**config.mk**
```make
export PLATFORM = asap7
export DESIGN_NAME = ppl_pc_gen
export DESIGN_NICKNAME = d
export VERILOG_FILES = /design/src/rtl/ppl_pkg.sv /design/src/rtl/ppl_redir_sel.sv /design/src/rtl/ppl_pc_gen.sv
export SDC_FILE = /design/constraint.sdc
export NUM_CORES = 1
export LEC_CHECK = 0
export BUFFER_PORTS_ARGS = -buffer_cell BUFx3_ASAP7_75t_R
export CAP_MARGIN = 20
export CELL_PAD_IN_SITES_DETAIL_PLACEMENT = 0
export CELL_PAD_IN_SITES_GLOBAL_PLACEMENT = 2
export CORE_MARGIN = 1
export CORE_UTILIZATION = 35
export CORNER = BC
export DETAILED_ROUTE_END_ITERATION = 10
export PLACE_DENSITY_LB_ADDON = 0.08
export SYNTH_ARGS = -nofsm -noshare
export SYNTH_HDL_FRONTEND = slang
export SYNTH_SLANG_ARGS = --single-unit
```
**constraint.sdc**
```tcl
# times in ps, capacitances in fF
create_clock -name clk -period 270 [get_ports clk]
set_clock_uncertainty 15 [all_clocks]
set_input_delay 13.5 -clock clk [delete_from_list [all_inputs] [get_ports clk]]
set_output_delay 13.5 -clock clk [all_outputs]
set_load 2 [all_outputs]
```
**src/rtl/ppl_pkg.sv**
```systemverilog
// Shared types for the fetch-stage PC generator: FSM state encoding and the
// redirect priority encoding used by both the selector and the pending latch.
package ppl_pkg;

  // Fetch FSM states.
  typedef enum logic [1:0] {
    ST_BOOT = 2'd0,
    ST_REQ  = 2'd1,
    ST_HOLD = 2'd2
  } state_t;

  // Redirect priority; a larger value wins. NONE doubles as "pending empty".
  typedef enum logic [1:0] {
    PRIO_NONE = 2'd0,
    PRIO_JMP  = 2'd1,
    PRIO_BR   = 2'd2,
    PRIO_EXC  = 2'd3
  } prio_t;

endpackage : ppl_pkg

```
**src/rtl/ppl_redir_sel.sv**
```systemverilog
// Combinational redirect selector: picks the highest-priority live redirect,
// aligns its target to STEP, compares it with the pending redirect and
// produces the PC to load on the next advance.
module ppl_redir_sel
  import ppl_pkg::*;
#(
  parameter int WIDTH = 32,
  parameter int STEP  = 4
) (
  input  logic             exc_valid,
  input  logic [WIDTH-1:0] exc_pc,
  input  logic             br_valid,
  input  logic [WIDTH-1:0] br_pc,
  input  logic             jmp_valid,
  input  logic [WIDTH-1:0] jmp_pc,
  input  prio_t            pend_prio,
  input  logic [WIDTH-1:0] pend_pc,
  input  logic [WIDTH-1:0] pc,
  output prio_t            cur_prio,
  output logic [WIDTH-1:0] cur_pc,
  output logic             cur_wins,
  output logic [WIDTH-1:0] next_pc
);

  // Clears the low log2(STEP) bits so every target is STEP-aligned.
  localparam logic [WIDTH-1:0] ALIGN_MASK = ~(WIDTH'(STEP - 1));

  logic [WIDTH-1:0] raw_pc;

  // Fixed-priority pick: exception over branch over jump.
  always_comb begin
    // NOTE: every output of a combinational block gets a default first so no
    // path leaves it unassigned, which would otherwise infer a latch.
    cur_prio = PRIO_NONE;
    raw_pc   = '0;
    if (exc_valid) begin
      cur_prio = PRIO_EXC;
      raw_pc   = exc_pc;
    end else if (br_valid) begin
      cur_prio = PRIO_BR;
      raw_pc   = br_pc;
    end else if (jmp_valid) begin
      cur_prio = PRIO_JMP;
      raw_pc   = jmp_pc;
    end
  end

  assign cur_pc = raw_pc & ALIGN_MASK;

  // A live redirect beats the pending one on equal or higher priority; an
  // empty pending slot is PRIO_NONE, so any live redirect wins it.
  assign cur_wins = (cur_prio != PRIO_NONE) && (cur_prio >= pend_prio);

  // Advance target: winning live redirect, then pending, then sequential
  // (wraps modulo 2^WIDTH).
  always_comb begin
    next_pc = pc + WIDTH'(STEP);
    if (cur_wins) begin
      next_pc = cur_pc;
    end else if (pend_prio != PRIO_NONE) begin
      next_pc = pend_pc;
    end
  end

endmodule : ppl_redir_sel

```
**src/rtl/ppl_pc_gen.sv**
```systemverilog
// Fetch-stage PC generator: prioritised redirects, a pending-redirect latch
// that survives stalls and slow fetches, a req/ack handshake toward imem and
// a valid flag that squashes wrong-path fetches.
module ppl_pc_gen
  import ppl_pkg::*;
#(
  parameter int               WIDTH     = 32,
  parameter int               STEP      = 4,
  parameter logic [WIDTH-1:0] RESET_VEC = WIDTH'(-STEP)
) (
  input  logic             clk,
  input  logic             reset,
  input  logic             stall_i,
  input  logic             exc_valid_i,
  input  logic [WIDTH-1:0] exc_pc_i,
  input  logic             br_valid_i,
  input  logic [WIDTH-1:0] br_pc_i,
  input  logic             jmp_valid_i,
  input  logic [WIDTH-1:0] jmp_pc_i,
  output logic             fetch_req_o,
  input  logic             fetch_ack_i,
  output logic [WIDTH-1:0] pc_o,
  output logic             fetch_valid_o,
  output logic             pend_o
);

  state_t           state;
  prio_t            pend_prio;
  logic [WIDTH-1:0] pend_pc;
  prio_t            cur_prio;
  logic [WIDTH-1:0] cur_pc;
  logic             cur_wins;
  logic [WIDTH-1:0] next_pc;
  logic             advance;

  ppl_redir_sel #(
    .WIDTH (WIDTH),
    .STEP  (STEP)
  ) u_redir_sel (
    .exc_valid (exc_valid_i),
    .exc_pc    (exc_pc_i),
    .br_valid  (br_valid_i),
    .br_pc     (br_pc_i),
    .jmp_valid (jmp_valid_i),
    .jmp_pc    (jmp_pc_i),
    .pend_prio (pend_prio),
    .pend_pc   (pend_pc),
    .pc        (pc_o),
    .cur_prio  (cur_prio),
    .cur_pc    (cur_pc),
    .cur_wins  (cur_wins),
    .next_pc   (next_pc)
  );

  // The PC moves only on these cycles; stall is ignored in BOOT and the PC
  // never changes while a request is outstanding.
  assign advance = (state == ST_BOOT)
                || ((state == ST_REQ)  && fetch_ack_i && !stall_i)
                || ((state == ST_HOLD) && !stall_i);

  assign pend_o = (pend_prio != PRIO_NONE);

  // Any redirect seen at or before the ack marks that fetch as wrong-path.
  assign fetch_valid_o = (state == ST_REQ) && fetch_ack_i && !pend_o
                      && (cur_prio == PRIO_NONE);

  // Fetch FSM with a registered request output.
  always_ff @(posedge clk or negedge reset) begin
    // NOTE: sequential state uses non-blocking assignments so every register
    // samples pre-edge values regardless of statement order.
    if (!reset) begin
      state       <= ST_BOOT;
      fetch_req_o <= 1'b0;
    end else begin
      unique case (state)
        ST_BOOT: begin
          state       <= ST_REQ;
          fetch_req_o <= 1'b1;
        end
        ST_REQ: begin
          if (fetch_ack_i && stall_i) begin
            state       <= ST_HOLD;
            fetch_req_o <= 1'b0;
          end
        end
        ST_HOLD: begin
          if (!stall_i) begin
            state       <= ST_REQ;
            fetch_req_o <= 1'b1;
          end
        end
        default: begin
          state       <= ST_BOOT;
          fetch_req_o <= 1'b0;
        end
      endcase
    end
  end

  // PC register and pending-redirect latch: advance consumes the pending
  // redirect; otherwise a live redirect of equal or higher priority replaces it.
  always_ff @(posedge clk or negedge reset) begin
    if (!reset) begin
      pc_o      <= RESET_VEC;
      pend_prio <= PRIO_NONE;
      pend_pc   <= '0;
    end else if (advance) begin
      pc_o      <= next_pc;
      pend_prio <= PRIO_NONE;
      pend_pc   <= '0;
    end else if (cur_wins) begin
      pend_prio <= cur_prio;
      pend_pc   <= cur_pc;
    end
  end

endmodule : ppl_pc_gen

```
**asap7_excerpts/config.mk**
```make
# Some lines of asap7/config.mk
# The design's config.mk overrides what is set with ?=.
export DONT_USE_CELLS          = *x1p*_ASAP7* *xp*_ASAP7*
export DONT_USE_CELLS          += SDF* ICG*
export PLACE_DENSITY ?= 0.60
export MIN_ROUTING_LAYER       ?= M2
export MIN_CLK_ROUTING_LAYER   ?= M4
export MAX_ROUTING_LAYER       ?= M7
```
**asap7_excerpts/tech.lef**
```lef
# Some lines of asap7/lef/asap7_tech_1x_201209.lef
LAYER M1
  TYPE ROUTING ;
  DIRECTION VERTICAL ;
  PITCH 0.036 ;
  WIDTH 0.018 ;
END M1
LAYER M2
  TYPE ROUTING ;
  DIRECTION HORIZONTAL ;
  WIDTH 0.018 ;
  PITCH 0.045 0.036 ;
END M2
LAYER M3
  TYPE ROUTING ;
  DIRECTION VERTICAL ;
  PITCH 0.036 ;
  WIDTH 0.018 ;
END M3
LAYER M4
  TYPE ROUTING ;
  DIRECTION HORIZONTAL ;
  PITCH 0.048 ;
  WIDTH 0.024 ;
END M4
LAYER M5
  TYPE ROUTING ;
  DIRECTION VERTICAL ;
  PITCH 0.048 ;
  WIDTH 0.024 ;
END M5
LAYER M6
  TYPE ROUTING ;
  DIRECTION HORIZONTAL ;
  PITCH 0.064 ;
  WIDTH 0.032 ;
END M6
LAYER M7
  TYPE ROUTING ;
  DIRECTION VERTICAL ;
  PITCH 0.064 ;
  WIDTH 0.032 ;
  TYPE ROUTING ;
  DIRECTION VERTICAL ;
END M7
# Some lines of asap7/lef/asap7sc7p5t_28_R_1x_220121a.lef
SITE asap7sc7p5t
  CLASS CORE ;
  SIZE 0.054 BY 0.270 ;
END asap7sc7p5t
```
**asap7_excerpts/setRC.tcl**
```tcl
# Some lines of asap7/setRC.tcl
# Resistance in kohm and capacitance in fF, per um of wire. Final timing uses extracted values instead.
set_layer_rc -layer M2 -resistance 4.62311E-02 -capacitance 1.84542E-01
set_layer_rc -layer M3 -resistance 3.63251E-02 -capacitance 1.53955E-01
set_layer_rc -layer M4 -resistance 2.03083E-02 -capacitance 1.89434E-01
set_layer_rc -layer M5 -resistance 1.93005E-02 -capacitance 1.71593E-01
set_layer_rc -layer M6 -resistance 1.18619E-02 -capacitance 1.76146E-01
set_layer_rc -layer M7 -resistance 1.25311E-02 -capacitance 1.47030E-01
set_wire_rc -signal -resistance 3.23151E-02 -capacitance 1.73323E-01
set_wire_rc -clock -resistance 5.13971E-02 -capacitance 1.44549E-01
```
**asap7_excerpts/cells.lib**
```liberty
/* Parts of the Liberty data used for synthesis and timing (excerpt, values as in the source). It
   holds, for a selection of cell families, the type with the most total area after synthesis. Some
   cells of the worst setup path after layout are included. Some of that path's arcs have their
   delay table, in full. All files have the units and conditions of the first. Everything else is
   left out. */
/* asap7/lib/NLDM/asap7sc7p5t_AO_RVT_FF_nldm_211120.lib.gz */
library (asap7sc7p5t_AO_RVT_FF_nldm_211120) {
  delay_model : table_lookup;
  capacitive_load_unit (1,ff);
  leakage_power_unit : "1pW";
  time_unit : "1ps";
  voltage_unit : "1V";
  nom_temperature : 0;
  nom_voltage : 0.77;
  operating_conditions (PVT_0P77V_0C) {
    process : 1;
    temperature : 0;
    voltage : 0.77;
  }
  cell (AO21x1_ASAP7_75t_R) {
    area : 0.08748;
    leakage_power () {
      value : 82.0151;
    }
    pin (Y) {
      direction : output;
      function : "(A1 * A2) + (B)";
      max_capacitance : 46.08;
    }
    pin (A1) {
      direction : input;
      capacitance : 0.620008;
    }
    pin (A2) {
      direction : input;
      capacitance : 0.634173;
    }
    pin (B) {
      direction : input;
      capacitance : 0.634463;
    }
  }
}
/* asap7/lib/NLDM/asap7sc7p5t_OA_RVT_FF_nldm_211120.lib.gz */
library (asap7sc7p5t_OA_RVT_FF_nldm_211120) {
  cell (OA211x2_ASAP7_75t_R) {
    area : 0.11664;
    leakage_power () {
      value : 109.87;
    }
    pin (Y) {
      direction : output;
      function : "(A1 * B * C) + (A2 * B * C)";
      max_capacitance : 92.16;
    }
    pin (A1) {
      direction : input;
      capacitance : 0.541166;
    }
    pin (A2) {
      direction : input;
      capacitance : 0.570419;
    }
    pin (B) {
      direction : input;
      capacitance : 0.437017;
    }
    pin (C) {
      direction : input;
      capacitance : 0.447261;
    }
  }
}
/* asap7/lib/NLDM/asap7sc7p5t_SIMPLE_RVT_FF_nldm_211120.lib.gz */
library (asap7sc7p5t_SIMPLE_RVT_FF_nldm_250407) {
  lu_table_template (delay_template_7x7) {
    variable_1 : input_net_transition;
    variable_2 : total_output_net_capacitance;
  }
  cell (AND2x2_ASAP7_75t_R) {
    area : 0.08748;
    pin (Y) {
      direction : output;
      function : "(A * B)";
      max_capacitance : 92.16;
      timing () {
        related_pin : "A";
        timing_sense : positive_unate;
        timing_type : combinational;
        cell_fall (delay_template_7x7) {
          index_1 ("5, 10, 20, 40, 80, 160, 320");
          index_2 ("1.44, 2.88, 5.76, 11.52, 23.04, 46.08, 92.16");
          values ( \
            "14.7889, 17.0451, 20.8803, 27.86, 41.3652, 68.1907, 121.715", \
            "16.4898, 18.7461, 22.5859, 29.5735, 43.0813, 69.8785, 123.438", \
            "19.8157, 22.0731, 25.917, 32.9184, 46.4411, 73.2667, 126.787", \
            "25.0816, 27.4386, 31.3662, 38.4146, 51.9648, 78.7589, 132.277", \
            "32.54, 35.0937, 39.1746, 46.3279, 59.9448, 86.7175, 140.217", \
            "43.3031, 46.1448, 50.5439, 57.8752, 71.442, 98.2539, 151.8", \
            "59.4116, 62.6412, 67.507, 75.2738, 89.032, 115.719, 169.205" \
          );
        }
      }
    }
    pin (A) {
      direction : input;
      capacitance : 0.565527;
    }
    pin (B) {
      direction : input;
      capacitance : 0.577011;
    }
  }
  cell (NAND2x1_ASAP7_75t_R) {
    area : 0.08748;
    cell_leakage_power : 73.0228;
    leakage_power () {
      value : 73.0228;
    }
    pin (Y) {
      direction : output;
      function : "(!A) + (!B)";
      max_capacitance : 46.08;
    }
    pin (A) {
      direction : input;
      capacitance : 1.07898;
    }
    pin (B) {
      direction : input;
      capacitance : 1.08055;
    }
  }
}
/* asap7/lib/NLDM/asap7sc7p5t_SEQ_RVT_FF_nldm_220123.lib */
library (asap7sc7p5t_SEQ_RVT_FF_nldm_220123) {
  lu_table_template (delay_template_7x7) {
    variable_1 : input_net_transition;
    variable_2 : total_output_net_capacitance;
  }
  cell (DFFASRHQNx1_ASAP7_75t_R) {
    area : 0.37908;
    leakage_power () {
      value : 190.671;
    }
    pin (QN) {
      direction : output;
      function : "IQN";
      max_capacitance : 46.08;
      timing () {
        related_pin : "CLK";
        timing_sense : non_unate;
        timing_type : rising_edge;
        cell_fall (delay_template_7x7) {
          index_1 ("5, 10, 20, 40, 80, 160, 320");
          index_2 ("0.72, 1.44, 2.88, 5.76, 11.52, 23.04, 46.08");
          values ( \
            "36.5224, 40.4407, 46.7566, 56.3899, 71.9257, 99.6584, 153.253", \
            "38.0546, 41.9779, 48.2945, 57.9249, 73.4601, 101.169, 154.744", \
            "40.8568, 44.7739, 51.0991, 60.73, 76.2625, 103.966, 157.508", \
            "45.0069, 48.9207, 55.2367, 64.8754, 80.4174, 108.155, 161.747", \
            "50.5199, 54.4289, 60.7485, 70.3828, 85.9414, 113.695, 167.257", \
            "57.7569, 61.6462, 67.9493, 77.5765, 93.1119, 120.851, 174.49", \
            "66.8251, 70.6945, 76.9778, 86.5942, 102.135, 129.85, 183.41" \
          );
        }
      }
    }
    pin (CLK) {
      direction : input;
      capacitance : 0.503152;
    }
    pin (D) {
      direction : input;
      capacitance : 0.623429;
    }
    pin (RESETN) {
      direction : input;
      capacitance : 0.802909;
    }
    pin (SETN) {
      direction : input;
      capacitance : 1.16446;
    }
    ff (IQN,IQNN) {
      clear : "!SETN";
      clocked_on : "CLK";
      next_state : "!D";
      preset : "!RESETN";
    }
  }
}
```
Cells and area after synthesis, for the excerpt's cell types
cells by type
  cell type                      number  area of all instances (µm²)
  DFFASRHQNx1                    64      24.261
  NAND2x1                        52      4.549
  OA211x2                        37      4.316
  AO21x1                         40      3.499
  AND2x2                         22      1.925
  types not in the excerpt (32)  383     36.800
  total                          598     75.349

Cell delays on the worst setup path of the routed design
Loads are pin plus wire capacitance. Wire resistance can move a delay away from a plain table lookup.

launch
  kind = flip-flop to output port
  clock arrival at the launching flip-flop = 47.3 ps

arcs
  cell type    timing arc  edges       input wire delay (ps)  input slew (ps)  output load (fF)  cell delay (ps)
  DFFASRHQNx1  CLK->QN     rise->fall  0.0                    17.9             1.97              46.5
  BUFx3        A->Y        fall->fall  0.1                    22.5             6.92              22.6
  AND2x2       A->Y        fall->fall  0.5                    15.6             1.49              18.4
  INVx1        A->Y        fall->rise  0.1                    7.5              1.30              7.5
  OR2x4        A->Y        rise->rise  0.1                    10.1             22.12             33.7
  INVx2        A->Y        rise->fall  1.6                    42.0             4.01              14.7
  AND2x2       A->Y        fall->fall  0.3                    20.3             0.72              18.8
  BUFx3        A->Y        fall->fall  0.0                    5.7              2.11              13.1

end of the path
  data arrival time = 225.3 ps
  data required time = 241.5 ps
  slack = 16.2 ps

==> load_flow_metrics.sql <==
INSERT INTO impl_metrics (metric_group, metric, value, unit) VALUES
('status', 'run_status', 'finished, final reports clean', ''),
('routing', 'drtAntennaViolNets', '0', ''),
('timing', 'final.setup.tns', '0', 'ps'),
('timing', 'clock.fmax', '3941', 'MHz'),
('power_and_ir_drop', 'switching_power', '706.0', 'uW'),
('layout', 'fill_cells', '1173', ''),
('die', 'die-width', '16.67', 'um'),
('timing', 'tightest_slew', '130.1', 'ps'),
('routing', 'wire_per_inst', '2.263', 'um'),
('grt', 'grt_overflow', '0', ''),
('synthesis', 'synth.top_cells.by_area', 'DFFASRHQNx1 (32%), NAND2x1 (6.0%), OA211x2 (5.7%), OA21x2 (4.9%), AO21x1 (4.6%)', ''),
('synthesis', 'synth.cell_area', '75.35', 'um2'),
('power_and_ir_drop', 'internal-power', '1047', 'uW'),
('grt', 'grt_max_degree', '56', ''),
('synthesis', 'synth-seq-cells', '64', ''),
('setup_path', 'timing.critical_path.required', '242', 'ps'),
('die', 'core_area', '213.4', 'um2'),
('timing', 'slew_violations', '0', ''),
('layout', 'drive_gt1_share', '44.31', '%'),
('power_and_ir_drop', 'power.clock.fraction', '17.9', '%'),
('synthesis', 'synthesis.yosys.warnings', '1', ''),
('synthesis', 'post_synth_arst_share', '100.0', '%'),
('setup_path', 'rr_worst_depth', '5', ''),
('layout', 'layoutNonFillerInstCount', '986', ''),
('cts', 'cts_made_buffers', '9', ''),
('cts', 'clock_tree.root_cell', 'BUFx4', ''),
('cts', 'cts.path.max_buffers', '2', ''),
('die', 'fp.dieH', '16.67', 'um'),
('placement', 'finalWeightedCongestion', '0.5947', ''),
('layout', 'syn_to_final_growth', '33.19', '%'),
('placement', 'post-place-cells', '882', ''),
('layout', 'multi_input_area', '44.41', 'um2'),
('timing', 'report.final.hold_viol_count', '0', ''),
('setup_path', 'worst-path-max-fanout', '21', ''),
('setup_path', 'worstSetupEndpointType', 'output pin', ''),
('layout', 'antenna-diode-count', '0', ''),
('power_and_ir_drop', 'switching_share', '40.28', '%'),
('cts', 'tritoncts_clock_tree', 'built', ''),
('grt', 'grt_pass1_wl', '3.459', 'mm'),
('setup_path', 'crit_path_cell_trace', 'BUFx3 > AND2x2 > INVx1 > OR2x4 > INVx2 > AND2x2 > BUFx3', ''),
('routing', 'vias_per_cell', '7.000', ''),
('timing', 'finalSetupViolCount', '0', ''),
('placement', 'buffer_ports.inserted', '129', ''),
('synthesis', 'ys.flop_type', 'DFFASRHQNx1', ''),
('cts', 'h-tree-depth', '3', ''),
('min_path', 'hold_class', 'input pin to asynchronous set/reset pin', ''),
('cts', 'clk_latency_worst_skew_pair', '48', 'ps'),
('routing', 'remaining_routing_drc_violations', '0', ''),
('timing', 'period_needed', '253.8', 'ps'),
('die', 'fp-row-count', '54', ''),
('grt', 'grt_use_total', '9.747', '%'),
('layout', 'layout.area.seq', '24.26', 'um2'),
('grt', 'first_global_vias', '6477', ''),
('power_and_ir_drop', 'peakVddDrop', '4032', 'uV'),
('die', 'dieArea', '278.0', 'um2'),
('timing', 'rsz0062_at_grt', 'no', ''),
('setup_path', 'critical_path_type', 'register to output pin', ''),
('routing', 'routed_wl', '2.231', 'mm'),
('die', 'boundaryPins', '138', ''),
('placement', 'place.detailed.hpwl', '1.591', 'mm'),
('synthesis', 'synth_largest_type_area_fraction', '32.20', '%'),
('routing', 'drt_pass1_iterations', '4', ''),
('power_and_ir_drop', 'combinationalPowerShare', '51.0', '%'),
('timing', 'min_period_over_period', '93.99', '%'),
('setup_path', 'critical_path.slowest_cell', 'DFFASRHQNx1', ''),
('synthesis', 'yosysTopAreaCell', 'DFFASRHQNx1', ''),
('power_and_ir_drop', 'power.static_leakage', '0.05263', 'uW'),
('setup_path', 'critical_path.max_stage_delay', '46', 'ps'),
('synthesis', 'ys_types', '37', ''),
('cts', 'clk_pin_slew', '18', 'ps'),
('layout', 'layout.nets', '976', ''),
('routing', 'detailedRoute.firstIterationViolations', '190', ''),
('routing', 'num_vias', '6902', ''),
('setup_path', 'critPathArrivalTime', '225', 'ps'),
('timing', 'hold_ws', '1.858', 'ps'),
('timing', 'slew_headroom', '59.35', '%'),
('setup_path', 'worst_setup_path_start_kind', 'register', ''),
('synthesis', 'synth_cells', '598', ''),
('power_and_ir_drop', 'p_seq_share', '31.0', '%'),
('synthesis', 'post_synth.cell_area_avg', '0.1260', 'um2'),
('synthesis', 'synth_seq_area_share', '32.20', '%'),
('cts', 'cts_num_sinks', '64', ''),
('run', 'max_cap_viols', '0', ''),
('power_and_ir_drop', 'power_per_cell_area', '17470', 'mW/mm2'),
('die', 'initial_core_util', '35.31', '%');
## Yosys cell counts (all sizes together) (6+ instances only)
library cell / instances
OA211: 37
OR5: 7
AND4: 7
OR3: 39
AOI211: 10
BUF: 52
AO221: 9
AND3: 16
DFFASRHQN: 64
NAND2: 53
AND2: 23
XNOR2: 6
OR2: 10
AO21: 40
OR4: 24
AO32: 8
AOI21: 25
INV: 59
AOI221: 7
OAI21: 10
NOR3: 6
NOR2: 38
OA21: 36
## per-layer routing
metal  vias up  wire length [um]  GRT usage (%)
M5           0                58          2.469
M1        2611                 -              -
M6           0                 0              0
M7           -                 0              0
M2        3816               988          24.20
M3         410               985          17.81
M4          65               199          3.392
## power by group through the flow
stage	clock network (uW)	logic, uW	registers (uW)
finish	314	895	544
global route	327	933	552
CTS	315	896	544
detailed placement	0	852	552
global placement	0	847	550
floorplan	0	586	543
## worst max-delay path, delay by kind of cell (launching register included)
kind | cells | cell delay, ps
buffers and inverters | 4 | 58
flip-flops | 1 | 46
AND/OR/NAND/NOR | 3 | 71
## flip-flops by register name, indices dropped and copies added (netlist names)
name / count
pend_prio: 2
state: 2
pend_pc: 30
pc_o: 30
## path summary, 6_finish.rpt
check	startpoint	endpoint	slack, ps
setup / recovery	pend_prio[1]$_DFFE_PN0P_	fetch_valid_o	16
hold / removal	reset	pend_pc[21]$_DFFE_PN0P_	2
setup reg to reg	pc_o[9]$_DFFE_PN1P_	pc_o[23]$_DFFE_PN1P_	25
hold reg to reg	pc_o[8]$_DFFE_PN1P_	pc_o[8]$_DFFE_PN1P_	29
max in group asynchronous	reset	pc_o[23]$_DFFE_PN1P_	158
min in group clk	br_pc_i[2]	pend_pc[2]$_DFFE_PN0P_	2
## kinds of logic (layout without fill, tap and decap cells)
| kind of cell | after synthesis | in the layout | synth area share (%) |
|---|---|---|---|
| compound gates | 190 | 190 | 29.76 |
| other cells | 2 | 66 | 0.1161 |
| flops | 64 | 64 | 32.20 |
| simple gates | 225 | 225 | 27.86 |
| xor+xnor | 6 | 6 | 1.277 |
| buf+inv | 111 | 327 | 8.785 |
## metrics by stage
stage | total power, uW | util (%) | cell area (um2) | setup WS, ps
floorplan | 1129 | - | 78.15 | 35.91
global placement | 1397 | 43.08 | 91.91 | 30.18
detailed placement | 1404 | 43.08 | 91.91 | 29.67
CTS | 1755 | 47.03 | 100.3 | 2.654
global route | 1812 | 47.03 | 100.4 | 4.723
finish | 1753 | 47.03 | 100.4 | 16.23
## layout by cell type, fill, tap and decap left out, drive strengths merged, types with 8 or more instances in the layout
cell	count
OA21	36
OR4	24
OR3	39
TIEHI	64
DFFASRHQN	64
OR2	10
INV	62
BUF	265
AOI211	10
AO32	8
NAND2	53
NOR2	38
AO21	40
OA211	37
AO221	9
AND2	23
AND3	16
OAI21	10
AOI21	25
## layout make-up
type                    count  share of cell area (%)
multi-input cells         421                   44.25
tie cells                  66                   2.877
clock inverters             3                  0.2470
inverters                  59                   2.601
well taps                 108                   3.138
clock buffers              13                   1.729
repair buffers            252                   20.98
flip-flops and latches     64                   24.18
## what timing repair did
action                                  CTS  global route
pin swaps                                 0             0
hold buffers                             88             0
gates resized for setup                   1             1
endpoints found under the hold margin    91             0
setup buffers                             0             0
endpoints found under the setup margin    1             1
Power figures use the tool's default switching activity.
